[src/rtl/button_step_counter_pkg.sv]
// Shared types and default timing for the push-button step counter.
// Holds the conditioner state encoding, the step operation codes and a counter-width helper.
package button_pkg;

  typedef enum logic [1:0] {
    IDLE   = 2'd0,
    HOLD   = 2'd1,
    REPEAT = 2'd2
  } btn_state_t;

  typedef enum logic [2:0] {
    OP_NONE = 3'd0,
    OP_CLR  = 3'd1,
    OP_UP   = 3'd2,
    OP_DN   = 3'd3,
    OP_SUB  = 3'd4,
    OP_ADD  = 3'd5
  } step_op_t;

  localparam int DEF_WIDTH           = 16;
  localparam int DEF_SYNC_STAGES     = 2;
  localparam int DEF_DEBOUNCE_CYCLES = 1_000_000;
  localparam int DEF_REPEAT_EN       = 1;
  localparam int DEF_REPEAT_DELAY    = 50_000_000;
  localparam int DEF_REPEAT_PERIOD   = 10_000_000;

  // Bits needed to count 0..max_count-1, never less than one bit.
  function automatic int cnt_width(input int max_count);
    return (max_count < 2) ? 1 : $clog2(max_count);
  endfunction

endpackage

[src/rtl/button_step_counter_conditioner.sv]
// One push-button channel: synchroniser, debouncer and press/auto-repeat pulse engine.
// The pulse is a single-cycle strobe on each press and on each repeat tick while held.
module button_conditioner
  import button_pkg::*;
#(
  parameter int SYNC_STAGES     = DEF_SYNC_STAGES,
  parameter int DEBOUNCE_CYCLES = DEF_DEBOUNCE_CYCLES,
  parameter int REPEAT_EN       = DEF_REPEAT_EN,
  parameter int REPEAT_DELAY    = DEF_REPEAT_DELAY,
  parameter int REPEAT_PERIOD   = DEF_REPEAT_PERIOD
) (
  input  logic clk,
  input  logic rst,
  input  logic in,
  output logic level,
  output logic pulse
);

  localparam int DB_W   = cnt_width(DEBOUNCE_CYCLES);
  localparam int TM_MAX = (REPEAT_DELAY > REPEAT_PERIOD) ? REPEAT_DELAY : REPEAT_PERIOD;
  localparam int TM_W   = cnt_width(TM_MAX);

  localparam logic [1:0] ST_IDLE   = IDLE;
  localparam logic [1:0] ST_HOLD   = HOLD;
  localparam logic [1:0] ST_REPEAT = REPEAT;

  localparam logic [DB_W-1:0] DB_LAST    = DB_W'(DEBOUNCE_CYCLES - 1);
  localparam logic [TM_W-1:0] DELAY_LAST = TM_W'(REPEAT_DELAY - 1);
  localparam logic [TM_W-1:0] PER_LAST   = TM_W'(REPEAT_PERIOD - 1);

  logic [SYNC_STAGES-1:0] sync_r;
  logic                   synced_s;
  logic [DB_W-1:0]        db_cnt_r;
  logic                   level_r;
  logic [1:0]             state_r;
  logic [TM_W-1:0]        tmr_r;
  logic                   pulse_r;

  assign synced_s = sync_r[SYNC_STAGES-1];
  assign level    = level_r;
  assign pulse    = pulse_r;

  // Metastability synchroniser shift chain.
  always_ff @(posedge clk or negedge rst) begin
    if (!rst) sync_r <= {SYNC_STAGES{1'b0}};
    else      sync_r <= {sync_r[SYNC_STAGES-2:0], in};
  end

  // Debounce: adopt the synced value once it has differed for DEBOUNCE_CYCLES cycles in a row.
  always_ff @(posedge clk or negedge rst) begin
    if (!rst) begin
      db_cnt_r <= {DB_W{1'b0}};
      level_r  <= 1'b0;
    end else if (synced_s != level_r) begin
      if (db_cnt_r == DB_LAST) begin
        level_r  <= synced_s;
        db_cnt_r <= {DB_W{1'b0}};
      end else begin
        db_cnt_r <= db_cnt_r + DB_W'(1);
      end
    end else begin
      db_cnt_r <= {DB_W{1'b0}};
    end
  end

  // Press / hold / repeat state machine producing the step pulses.
  always_ff @(posedge clk or negedge rst) begin
    if (!rst) begin
      state_r <= ST_IDLE;
      tmr_r   <= {TM_W{1'b0}};
      pulse_r <= 1'b0;
    end else begin
      case (state_r)
        ST_IDLE: begin
          tmr_r   <= {TM_W{1'b0}};
          pulse_r <= level_r;
          if (level_r) state_r <= ST_HOLD;
          else         state_r <= ST_IDLE;
        end
        ST_HOLD: begin
          if (!level_r) begin
            state_r <= ST_IDLE;
            tmr_r   <= {TM_W{1'b0}};
            pulse_r <= 1'b0;
          end else if ((REPEAT_EN != 0) && (tmr_r == DELAY_LAST)) begin
            state_r <= ST_REPEAT;
            tmr_r   <= {TM_W{1'b0}};
            pulse_r <= 1'b1;
          end else begin
            // Without auto-repeat the timer stays parked so it can never wrap.
            tmr_r   <= (REPEAT_EN != 0) ? tmr_r + TM_W'(1) : {TM_W{1'b0}};
            pulse_r <= 1'b0;
          end
        end
        ST_REPEAT: begin
          if (!level_r) begin
            state_r <= ST_IDLE;
            tmr_r   <= {TM_W{1'b0}};
            pulse_r <= 1'b0;
          end else if (tmr_r == PER_LAST) begin
            tmr_r   <= {TM_W{1'b0}};
            pulse_r <= 1'b1;
          end else begin
            tmr_r   <= tmr_r + TM_W'(1);
            pulse_r <= 1'b0;
          end
        end
        default: begin
          state_r <= ST_IDLE;
          tmr_r   <= {TM_W{1'b0}};
          pulse_r <= 1'b0;
        end
      endcase
    end
  end

endmodule

[src/rtl/button_step_counter.sv]
// Up/down/step counter driven by five conditioned push-buttons, with wrap or saturate
// arithmetic and a sticky overflow flag.
module button_step_counter
  import button_pkg::*;
#(
  parameter int WIDTH           = DEF_WIDTH,
  parameter int SYNC_STAGES     = DEF_SYNC_STAGES,
  parameter int DEBOUNCE_CYCLES = DEF_DEBOUNCE_CYCLES,
  parameter int REPEAT_EN       = DEF_REPEAT_EN,
  parameter int REPEAT_DELAY    = DEF_REPEAT_DELAY,
  parameter int REPEAT_PERIOD   = DEF_REPEAT_PERIOD
) (
  input  logic             clk,
  input  logic             rst,
  input  logic             btnc,
  input  logic             btnu,
  input  logic             btnd,
  input  logic             btnl,
  input  logic             btnr,
  input  logic [WIDTH-1:0] sw,
  input  logic             mode_sat,
  output logic [WIDTH-1:0] led,
  output logic             ovf,
  output logic             step
);

  logic [4:0]       raw_s;
  logic [4:0]       pulse_s;
  logic [4:0]       unused_level_s;
  step_op_t         op_s;
  logic [WIDTH:0]   operand_s;
  logic             add_s;
  logic [WIDTH:0]   sum_s;
  logic             out_of_range_s;
  logic [WIDTH-1:0] next_led_s;
  logic [WIDTH-1:0] led_r;
  logic             ovf_r;
  logic             step_r;

  // Index order matches priority: clear, up, down, left, right.
  assign raw_s = {btnr, btnl, btnd, btnu, btnc};

  button_conditioner #(
    .SYNC_STAGES    (SYNC_STAGES),
    .DEBOUNCE_CYCLES(DEBOUNCE_CYCLES),
    .REPEAT_EN      (0),
    .REPEAT_DELAY   (REPEAT_DELAY),
    .REPEAT_PERIOD  (REPEAT_PERIOD)
  ) u_cond_clr (
    .clk  (clk),
    .rst  (rst),
    .in   (raw_s[0]),
    .level(unused_level_s[0]),
    .pulse(pulse_s[0])
  );

  for (genvar i = 1; i < 5; i++) begin : g_dir
    button_conditioner #(
      .SYNC_STAGES    (SYNC_STAGES),
      .DEBOUNCE_CYCLES(DEBOUNCE_CYCLES),
      .REPEAT_EN      (REPEAT_EN),
      .REPEAT_DELAY   (REPEAT_DELAY),
      .REPEAT_PERIOD  (REPEAT_PERIOD)
    ) u_cond (
      .clk  (clk),
      .rst  (rst),
      .in   (raw_s[i]),
      .level(unused_level_s[i]),
      .pulse(pulse_s[i])
    );
  end

  // Priority encoder: coincident lower-priority pulses are dropped.
  always_comb begin
    op_s = OP_NONE;
    if      (pulse_s[0]) op_s = OP_CLR;
    else if (pulse_s[1]) op_s = OP_UP;
    else if (pulse_s[2]) op_s = OP_DN;
    else if (pulse_s[3]) op_s = OP_SUB;
    else if (pulse_s[4]) op_s = OP_ADD;
    else                 op_s = OP_NONE;
  end

  // WIDTH+1 bit add/subtract; the extra bit flags carry-out or borrow.
  always_comb begin
    operand_s = {(WIDTH + 1){1'b0}};
    add_s     = 1'b1;
    case (op_s)
      OP_UP:   begin operand_s = (WIDTH + 1)'(1); add_s = 1'b1; end
      OP_DN:   begin operand_s = (WIDTH + 1)'(1); add_s = 1'b0; end
      OP_SUB:  begin operand_s = {1'b0, sw};      add_s = 1'b0; end
      OP_ADD:  begin operand_s = {1'b0, sw};      add_s = 1'b1; end
      default: begin operand_s = {(WIDTH + 1){1'b0}}; add_s = 1'b1; end
    endcase
    if (add_s) sum_s = {1'b0, led_r} + operand_s;
    else       sum_s = {1'b0, led_r} - operand_s;
    out_of_range_s = sum_s[WIDTH];
    if (!out_of_range_s) next_led_s = sum_s[WIDTH-1:0];
    else if (mode_sat)   next_led_s = add_s ? {WIDTH{1'b1}} : {WIDTH{1'b0}};
    else                 next_led_s = sum_s[WIDTH-1:0];
  end

  // Count, sticky overflow and step strobe registers.
  always_ff @(posedge clk or negedge rst) begin
    if (!rst) begin
      led_r  <= {WIDTH{1'b0}};
      ovf_r  <= 1'b0;
      step_r <= 1'b0;
    end else begin
      case (op_s)
        OP_CLR: begin
          led_r  <= {WIDTH{1'b0}};
          ovf_r  <= 1'b0;
          step_r <= 1'b0;
        end
        OP_NONE: begin
          step_r <= 1'b0;
        end
        default: begin
          led_r  <= next_led_s;
          ovf_r  <= ovf_r | out_of_range_s;
          step_r <= 1'b1;
        end
      endcase
    end
  end

  assign led  = led_r;
  assign ovf  = ovf_r;
  assign step = step_r;

endmodule
[config.mk]
export PLATFORM = ihp-sg13g2
export DESIGN_NAME = button_step_counter
export DESIGN_NICKNAME = d
export VERILOG_FILES = /design/src/rtl/button_step_counter_pkg.sv /design/src/rtl/button_step_counter_conditioner.sv /design/src/rtl/button_step_counter.sv
export SDC_FILE = /design/constraint.sdc
export NUM_CORES = 1
export LEC_CHECK = 0
export BUFFER_PORTS_ARGS = -buffer_cell sg13g2_buf_2
export CORE_MARGIN = 30
export CORE_UTILIZATION = 47
export CTS_CLUSTER_DIAMETER = 100
export DETAILED_ROUTE_END_ITERATION = 8
export PLACE_DENSITY = 0.65
export RECOVER_POWER = 100
export SYNTH_ARGS = -nofsm -noshare
export SYNTH_HDL_FRONTEND = slang
export SYNTH_SLANG_ARGS = --single-unit
[constraint.sdc]
create_clock -name clk -period 4.9 [get_ports clk]
set_clock_uncertainty 0.15 [all_clocks]
set_input_delay 0.735 -clock clk [delete_from_list [all_inputs] [get_ports clk]]
set_output_delay 0.735 -clock clk [all_outputs]
set_load 0.03 [all_outputs]
Yosys cells after proc, flatten, opt, wreduce, memory -nomap -nowiden
Index checks and enable logic that the tools add are counted.
- bits in registers: 278
- bits in latches: 0
- RAM bits: 0
- bits in read-only memories: 0
- bits of input ports: 24
- memories kept: 0
- $add $sub $neg: 12
- $mul: 0
- divide/modulo/power cells: 0
- magnitude comparators: 0
- equal/unequal tests: 43
- shift operators: 0
- multiplexer cells: 92
- bitwise gates (word level): 1
- reduce and logical (&&, ||, !) cells: 20
- operators by type and width (cell ; count):
    two-way mux 26 bit ; 19
    one-hot mux 26 bit (2 select lines) ; 4
    two-way mux 20 bit ; 10
    adder 26 x 1 -> 26 bit (second input constant) ; 5
    == test 26 x 24 -> 1 bit (second input constant) ; 5
    == test 26 bit (second input constant) ; 4
    adder 20 x 1 -> 20 bit (second input constant) ; 5
    == test 20 bit (second input constant) ; 5
    one-hot mux 16 bit (2 select lines) ; 2
    two-way mux 16 bit ; 3
    two-way mux 2 bit ; 13
    two-way mux 1 bit ; 24
    one-hot mux 2 bit (3 select lines) ; 4
    AND reduction 2 bit ; 9
    adder 16 x 17 -> 17 bit ; 1
    two-way mux 17 bit ; 1
    subtractor 16 x 17 -> 17 bit ; 1
    two-way mux 3 bit ; 5
    != test 3 bit (second input constant) ; 4
    one-hot mux 1 bit (3 select lines) ; 4
    == test 2 x 1 -> 1 bit (second input constant) ; 5
    == test 2 bit (second input constant) ; 5
    logical NOT 2 bit ; 5
    != test 2 bit (second input constant) ; 5
    9 further kinds ; 20

Logic depth before layout (Yosys ltp)
Gate-level depths: netlist of the first run.
- depth after elaboration: 13
- mapped depth: 22
- gate-level depth less buffers: 14

By module
Synthesis of the first run repeated with hierarchy kept, for this count alone.
- cells, all modules: 1617
- area total of the unflattened synthesis: 26179.6 µm²
- modules (own cells, without submodules) (module ; times used ; cells an instance ; area an instance (µm²) ; seq. area each (µm²)):
    button_conditioner at g_dir[1].u_cond ... ; 4 ; 255 ; 4614.0 ; 2547.4
    button_step_counter ; 1 ; 483 ; 5557.3 ; 881.8
    button_conditioner at u_cond_clr ; 1 ; 114 ; 2166.4 ; 1224.7

Worst setup path before layout of the first run
No wires, ideal clock.
- path type: input to register
- from: input sw[2]
- to: register led_r[14], in the netlist led[14]
- library setup time: 0.122 ns
- arrival time: 3.049 ns
- required time: 4.628 ns
- setup slack: 1.579 ns
- stages: 20
- path through: buf_8 -> nor4_2 -> a221oi_1 -> buf_4 -> or4_1 -> a221oi_1 -> buf_4 -> xnor2_1 -> and2_1 -> a221oi_1 -> a21o_1 -> o21ai_1 -> a221oi_1 -> or3_1 -> nand3_1 -> buf_4 -> or2_1 -> buf_8 -> buf_16 -> nand3_1
- word-level cells in the longest chain between the ends: 6
- RTL lines (element ; line ; source):
    from (decl) ; button_step_counter.sv:20 ; input logic [WIDTH-1:0] sw,
    one-hot mux 16 bit (2 select lines) * ; button_step_counter.sv:88 ; case (op_s)
    adder 16 x 17 -> 17 bit or subtractor 16 x 17 -> 17 bit (tied branches) ; button_step_counter.sv:95, button_step_counter.sv:96 ;
    two-way mux 17 bit * ; button_step_counter.sv:95 ; if (add_s) sum_s = {1'b0, led_r} + operand_s;
    two-way mux 16 bit ; button_step_counter.sv:99 ; else if (mode_sat) next_led_s = add_s ? {WIDTH{1'b1}} : {WIDTH{1'b0}};
    two-way mux 16 bit * ; button_step_counter.sv:98 ; if (!out_of_range_s) next_led_s = sum_s[WIDTH-1:0];
    one-hot mux 16 bit (2 select lines) * ; button_step_counter.sv:110 ; case (op_s)
    to (signal assigned) ; button_step_counter.sv:106 ; led_r <= {WIDTH{1'b0}};
    to (signal assigned) ; button_step_counter.sv:112 ; led_r <= {WIDTH{1'b0}};
    to (signal assigned) ; button_step_counter.sv:120 ; led_r <= next_led_s;
    to (decl) ; button_step_counter.sv:36 ; logic [WIDTH-1:0] led_r;
Mark *: on every way between the ends. The rest lies on a longest branch, timed or not.
A chain may end at the register's enable or synchronous reset.

Final worst setup path of the first run
- from: input sw[2]
- to: register led_r[8], in the netlist led[8]
Same word-level chain as after synthesis.

==> results of run 1 <==
-- final timing paths --
kind | from | to | slack, ns
max | sw[2] | led[8] | 0.66
max in group asynchronous | rst | g_dir[4].u_cond.tmr_r[24] | 2.91
min in group asynchronous | rst | g_dir[4].u_cond.sync_r[0] | 0.78
min | g_dir[2].u_cond.sync_r[0] | g_dir[2].u_cond.sync_r[1] | 0.04
min reg2reg | g_dir[2].u_cond.sync_r[0] | g_dir[2].u_cond.sync_r[1] | 0.04
max reg2reg | g_dir[4].u_cond.pulse | led[8] | 1.07
-- per-layer routing --
metal | global-route usage, % | up-vias | share of wire (%)
Metal5 | 0 | - | 0.060
Metal4 | 0.0680 | 3 | 2.4
Metal3 | 8.71 | 171 | 41
Metal2 | 15.2 | 4339 | 56
Metal1 | - | 5263 | -
-- stage by stage --
| step | hold slack (ns) | area [um^2] |
|---|---|---|
| after floorplan | 0.0336 | 24400 |
| after global placement | 0.0350 | 24400 |
| after detailed placement | 0.0342 | 24400 |
| after CTS | 0.0378 | 26600 |
| after global routing | 0.0484 | 26500 |
| final | 0.0412 | 26500 |
-- sequential cells by signal, indices dropped and copies added (netlist names) --
register,count
g_dir.u_cond.pulse,4
u_cond_clr.level,1
g_dir.u_cond.tmr_r,104
g_dir.u_cond.db_cnt_r,80
u_cond_clr.db_cnt_r,20
u_cond_clr.state_r,1
u_cond_clr.pulse,1
u_cond_clr.sync_r,2
g_dir.u_cond.level,4
led,16
step,1
g_dir.u_cond.sync_r,8
ovf,1
g_dir.u_cond.state_r,8
-- worst max-delay path, cell delays in order --
cell	delay, ns
buf_2	0.09
nor4_1	0.46
a221oi_1	0.22
or4_1	0.23
a221oi_1	0.41
o21ai_1	0.12
a221oi_1	0.29
nand3_1	0.15
nor3_1	0.20
o21ai_1	0.15
a221oi_1	0.19
or3_1	0.16
nand3_1	0.20
buf_1	0.17
buf_1	0.14
buf_1	0.13
a22oi_1	0.11
nand3_1	0.09
-- synth_stat cells, types with 28 or more instances --
cell type / count
o21ai_1: 50
nor2b_1: 30
a21oi_1: 35
nand4_1: 36
inv_1: 63
buf_1: 81
nor4_1: 38
dfrbpq_1: 251
nand2_1: 93
nor2_1: 283
xor2_1: 94
xnor2_1: 124
and2_1: 28
nand3_1: 95
-- logic make-up after synthesis --
group | synth area share, %
AOI/OAI and AO/OA | 5.50
and+or+nand+nor | 25.2
muxes | 0.818
xor gates and xnor gates | 13.0
DFF | 50.4
buffers and inverters | 5.18
-- power breakdown --
part	total [mW]	internal, mW	switching (mW)
Clock	2.00	1.37	0.628
Combinational	0.146	0.0468	0.0988
Sequential	2.82	2.80	0.0237
-- layout make-up --
type | count | area (um^2) | share of cell area (%)
Clock buffer | 51 | 2120 | 7.99
Multi-Input combinational cell | 1069 | 10800 | 40.9
Sequential cell | 251 | 12300 | 46.4
Timing Repair Buffer | 121 | 914 | 3.45
Clock inverter | 1 | 5.44 | 0.0205
Inverter | 63 | 343 | 1.29
==> summary.md, run 1 <==
| Metric | Value |
|---|---|
| Design Power | 4.97 mW |
| Max-fanout violation count | 0 |
| Layout Utilization | 51.4% |
| Routed Metal3 length | 15.3 mm |
| Clk pin slew, worst setup/hold paths | 0.02 ns |
| Yosys warning count | 1 |
| Synthesized flop and latch total | 251 |
| First-pass GRT wire length | 60.0 mm |
| Total grt overflow | 0 |
| IO Count | 42 |
| Clock Latency Late Sink | 0.30 ns |
| Diodes inserted | 0 |
| Final hold vios | 0 |
| H-tree depth | 3 |
| Vias in the first global route | 9827 |
| Unrepaired setup endpoints after global routing | no |
| CTS resizes | 0 |
| Worst-path fanout max | 8 |
| Gate Count Post-Synth | 1486 |
| Area of the core | 51600 um^2 |
| Routed WL | 36.9 mm |
| Status | finished, final reports clean |
| CTS sink count | 251 |
| Die Y-Extent | 288 um |
| Leak | 1700 nW |
| Wl on Metal2 | 20.7 mm |
| Non-Filler Instances | 1556 |
| Hold path depth | 0 |
| Most common cell after layout, fill and taps aside | nor2_1 |
| Commonest cells after routing, fill and taps aside | nor2_1 (283), dfrbpq_1 (251), xnor2_1 (124), buf_1 (101), nand3_1 (95) |
| Syn nets | 1510 |
| Minimum clock period | 4.24 ns |
| Synth cell types | 35 |
| Vias/cell | 6.28 |
| Die Area | 82900 um^2 |
| HP Class | flip-flop to flip-flop |
| CP endpoint kind | flip-flop |
| P per Cell Area | 188 nW/um^2 |
| Fin Setup TNS | 0 ns |
| WL per Instance | 23.7 um |
| DRC | 0 |
| Post-synth top area cell | dfrbpq_1 |
| Effective utilization at floorplan | 47.3% |
| Worst EP required | 4.92 ns |
| Normalized max-slew margin | 78.8% |
| Clock tree root driver cell | buf_8 |
| Hold buffers post-CTS | 0 |
| Die Wd | 288 um |
| Fin. max-slew vios | 0 |
| DR pass1 iterations | 5 |
| Mean Syn Cell Area | 16.4 um^2 |
| MaxCap Viol Count | 0 |
| Tcrit/Tclk final | 86.6% |
| Initial antenna violation count | 0 |
| R2R cell count | 19 |
| Antenna-violating nets left | 0 |
| CP startpoint kind | input port |
| Top_reg_cell synth | dfrbpq_1 |
| Setup Viol. Count Final | 0 |
| Num CTS Buffers | 42 |
| Post-CTS Setup Inserts | 0 |
| Worst Tran Pin Value | 0.531 ns |
| Port Buffers | 41 |
| Arrival @ worst endpoint | 4.26 ns |
| All-Layer GR Usage | 5.83% |
| FMAX | 236 MHz |
| CTS tree | done |
| Tap Cells | 0 |
| Setup ws final | 0.657 ns |
| Metal4 WL post-DR | 900 um |
| DP HPWL | 27.4 mm |
| NumNets Final | 1572 |
| # fillers | 2871 |
| Top cell type's share of synthesized area | 50.4% |
| Share of layout cells above drive strength 1 | 4.82% |
| Initial DRC count | 419 |
| Kind of critical path | input port to flip-flop |
| Dpl ws | 0.698 ns |
| Vias | 9776 |
| Seq/Total Area, Yosys | 50.4% |
| GPL Wtd Cong | 0.509 |
| Pin count of the biggest net entering global routing | 9 |
| P&R area growth vs syn | 8.59% |
| Synth top area cells | dfrbpq_1 (50%), nor2_1 (8.4%), xnor2_1 (7.4%) |
| Max IR drop VDD | 2.83 mV |
| Clock Path Buffers | 3 |
| Inst Count DP | 1504 |
| Mapped Area | 24400 um^2 |
| Row cnt | 60 |
Power figures use the tool's default switching activity.
==> run 2: changes to the inputs <==
- CORE_UTILIZATION: 47 -> 55
- GPL_ROUTABILITY_DRIVEN: not set -> 0
- PLACE_DENSITY: 0.65 -> 0.74
==> summary.md, run 2 (same netlist as run 1, synthesis figures left out) <==
| Metric | Value |
|---|---|
| HP Class | flip-flop to flip-flop (unchanged) |
| Kind of critical path | input port to flip-flop (unchanged) |
| Vias in the first global route | 9981 (was 9827) |
| Fin Hold WS | 0.0413 ns (was 0.0412 ns) |
| P per Cell Area | 178 nW/um^2 (was 188 nW/um^2) |
| Clock Latency Late Sink | 0.29 ns (was 0.30 ns) |
| # fillers | 2195 (was 2871) |
| H-tree depth | 3 (unchanged) |
| FMAX | 238 MHz (was 236 MHz) |
| Status | finished, final reports clean (unchanged) |
| Most frequent CP cell | a221oi_1 (unchanged) |
| Clock Path Buffers | 3 (unchanged) |
| Most common cell after layout, fill and taps aside | nor2_1 (unchanged) |
| Commonest cells after routing, fill and taps aside | nor2_1 (283), dfrbpq_1 (251), xnor2_1 (124), buf_1 (98), nand3_1 (95) (was nor2_1 (283), dfrbpq_1 (251), xnor2_1 (124), buf_1 (101), nand3_1 (95)) |
| Clk pin slew, worst setup/hold paths | 0.03 ns (was 0.02 ns) |
| Max IR drop VDD | 2.06 mV (was 2.83 mV) |
| Initial DRC count | 442 (was 419) |
| Clock tree root driver cell | buf_8 (unchanged) |
| Port Buffers | 41 (unchanged) |
| Crit path max-delay family | compound AO/OA/AOI/OAI gates (was simple AND/OR/NAND/NOR gates) |
| Metal3 Usage GRT | 9.82% (was 8.71%) |
| Hold buffers post-CTS | 0 (unchanged) |
| All-Layer GR Usage | 6.58% (was 5.83%) |
| Area post-placement | 24400 um^2 (about the same) |
| Num CTS Buffers | 41 (was 42) |
| CP endpoint kind | flip-flop (unchanged) |
| CP startpoint kind | input port (unchanged) |
| Share of layout cells above drive strength 1 | 4.53% (was 4.82%) |
| Effective utilization at floorplan | 55.9% (was 47.3%) |
| Fin. max-slew vios | 0 (unchanged) |
| Area occupied by multi-input gates | 10800 um^2 (about the same) |
| Max FFs per register | 104 (unchanged) |
| Crit path cell chain | buf_1 > nor4_1 > a221oi_1 > or4_1 > a221oi_1 > o21ai_1 > a221oi_1 > and3_1 > a21o_1 > o21ai_1 > a221oi_1 > or3_1 > nand3_1 > buf_1 > buf_2 > buf_1 > a22oi_1 > nand3_1 (was buf_2 > nor4_1 > a221oi_1 > or4_1 > a221oi_1 > o21ai_1 > a221oi_1 > nand3_1 > nor3_1 > o21ai_1 > a221oi_1 > or3_1 > nand3_1 > buf_1 > buf_1 > buf_1 > a22oi_1 > nand3_1) |
| Fin Setup TNS | 0 ns (unchanged) |
| Final hold vios | 0 (unchanged) |
| Vias | 9804 (was 9776) |
| Max-fanout violation count | 0 (unchanged) |
| Metal4 WL post-DR | 910 um (was 900 um) |
| Post-CTS Setup Inserts | 0 (unchanged) |
| Leak | 1240 nW (was 1700 nW) |
| Biggest register | g_dir.u_cond.tmr_r (unchanged) |
| DR pass1 iterations | 4 (was 5) |
| Storage cell area | 12300 um^2 (unchanged) |
| Pin count of the biggest net entering global routing | 9 (unchanged) |
| Arrival @ worst endpoint | 4.22 ns (was 4.26 ns) |
| Tap Cells | 0 (unchanged) |
| Wl on Metal2 | 20.4 mm (was 20.7 mm) |
| Gr busiest metal | Metal2 (unchanged) |
| Routed WL | 36.6 mm (was 36.9 mm) |
| CTS resizes | 0 (unchanged) |
| DRC | 0 (unchanged) |
| P&R area growth vs syn | 6.85% (was 8.59%) |
| Routed Metal3 length | 15.3 mm (about the same) |
| First-pass GRT wire length | 60.2 mm (was 60.0 mm) |
| Worst path bufs/invs | 4 (unchanged) |
| Vias/cell | 6.34 (was 6.28) |
| CTS tree | done (unchanged) |
| Normalized max-slew margin | 81.5% (was 78.8%) |
| Die Wd | 271 um (was 288 um) |
| CTS sink count | 251 (unchanged) |
| Design area | 26100 um^2 (was 26500 um^2) |
| Die Area | 73300 um^2 (was 82900 um^2) |
| Area of the core | 43700 um^2 (was 51600 um^2) |
| Top flop regs | g_dir.u_cond.tmr_r: 104 flops, g_dir.u_cond.db_cnt_r: 80 flops, u_cond_clr.db_cnt_r: 20 flops (unchanged) |
| NumNets Final | 1570 (was 1572) |
| Worst-path fanout max | 8 (unchanged) |
| CP max stage delay | 0.41 ns (was 0.46 ns) |
| Row cnt | 55 (was 60) |
| Critical Path Slowest Stage Cell | nor4_1 (unchanged) |
| MaxCap Viol Count | 0 (unchanged) |
| Diodes inserted | 0 (unchanged) |
| IO Count | 42 (unchanged) |
| Design Power | 4.64 mW (was 4.97 mW) |
| Minimum clock period | 4.20 ns (was 4.24 ns) |
| Layout Utilization | 59.7% (was 51.4%) |
| DP HPWL | 27.5 mm (was 27.4 mm) |
| Worst Tran Pin Value | 0.463 ns (was 0.531 ns) |
| Worst EP required | 4.92 ns (about the same) |
| Die Y-Extent | 271 um (was 288 um) |
| WL per Instance | 23.7 um (about the same) |
| Grt Metal2 use | 17.1% (was 15.2%) |
| Tcrit/Tclk final | 85.7% (was 86.6%) |
| Initial antenna violation count | 0 (unchanged) |
| Setup Viol. Count Final | 0 (unchanged) |
| Routing usage on Metal4 | 0.224% (was 0.0680%) |
| Total grt overflow | 0 (unchanged) |
| Antenna-violating nets left | 0 (unchanged) |
| Unrepaired setup endpoints after global routing | no (unchanged) |
-- run 2: cell count changes in the layout (fill, tap and decap cells not counted) --
cell | previous run | this run
buf_1 | 101 | 98
buf_16 | 42 | 32
buf_2 | 20 | 22
buf_8 | 9 | 10
inv_1 | 64 | 63
inv_2 | 0 | 1
nor3_1 | 17 | 16
nor3_2 | 0 | 1
-- run 2: path summary, 6_finish.rpt --
check                                                from                           end  slack (ns)  cells after the start
min in group asynchronous                             rst   g_dir[3].u_cond.db_cnt_r[6]        0.69                      1
worst max-delay path                                sw[2]                        led[4]        0.70                     18
worst min register to register  g_dir[1].u_cond.sync_r[0]     g_dir[1].u_cond.sync_r[1]        0.04                      0
worst min-delay path            g_dir[1].u_cond.sync_r[0]     g_dir[1].u_cond.sync_r[1]        0.04                      0
worst max register to register      g_dir[2].u_cond.pulse                        led[4]        1.20                     18
max in group asynchronous                             rst  g_dir[2].u_cond.db_cnt_r[15]        2.69                      6
-- run 2: final cells by class --
type | instances | area share, %
clock buffers | 42 | 6.47
inverters | 63 | 1.31
multi-input cells | 1069 | 41.6
flip-flops and latches | 251 | 47.1
clock inverters | 1 | 0.0278
repair buffers | 120 | 3.49
-- run 2: metal layers --
metal / vias up / share of wire [%]
Metal4: 2 / 2.5
Metal3: 162 / 42
Metal2: 4392 / 56
Metal1: 5248 / -
Metal5: - / 0.046
-- run 2: power by group --
group          switching [mW]  internal, mW
Sequential             0.0236          2.80
Combinational          0.0970        0.0467
Clock                   0.574          1.10
Total                   0.694          3.94
-- run 2: metrics by stage --
| stage | setup slack, ns | cells |
|---|---|---|
| after floorplan | 1.58 | 1486 |
| after global placement | 0.847 | 1503 |
| after detailed placement | 0.677 | 1503 |
| after CTS | 1.01 | 1546 |
| after global routing | 0.305 | 1546 |
| final | 0.700 | 1546 |
-- run 2: worst reg2reg max path, delay by kind of cell (launching register included) --
family          cells  stage delay (ns)
compound gates      8             1.55
buf+inv             4             0.60
flops               1             0.17
simple gates        6             1.09
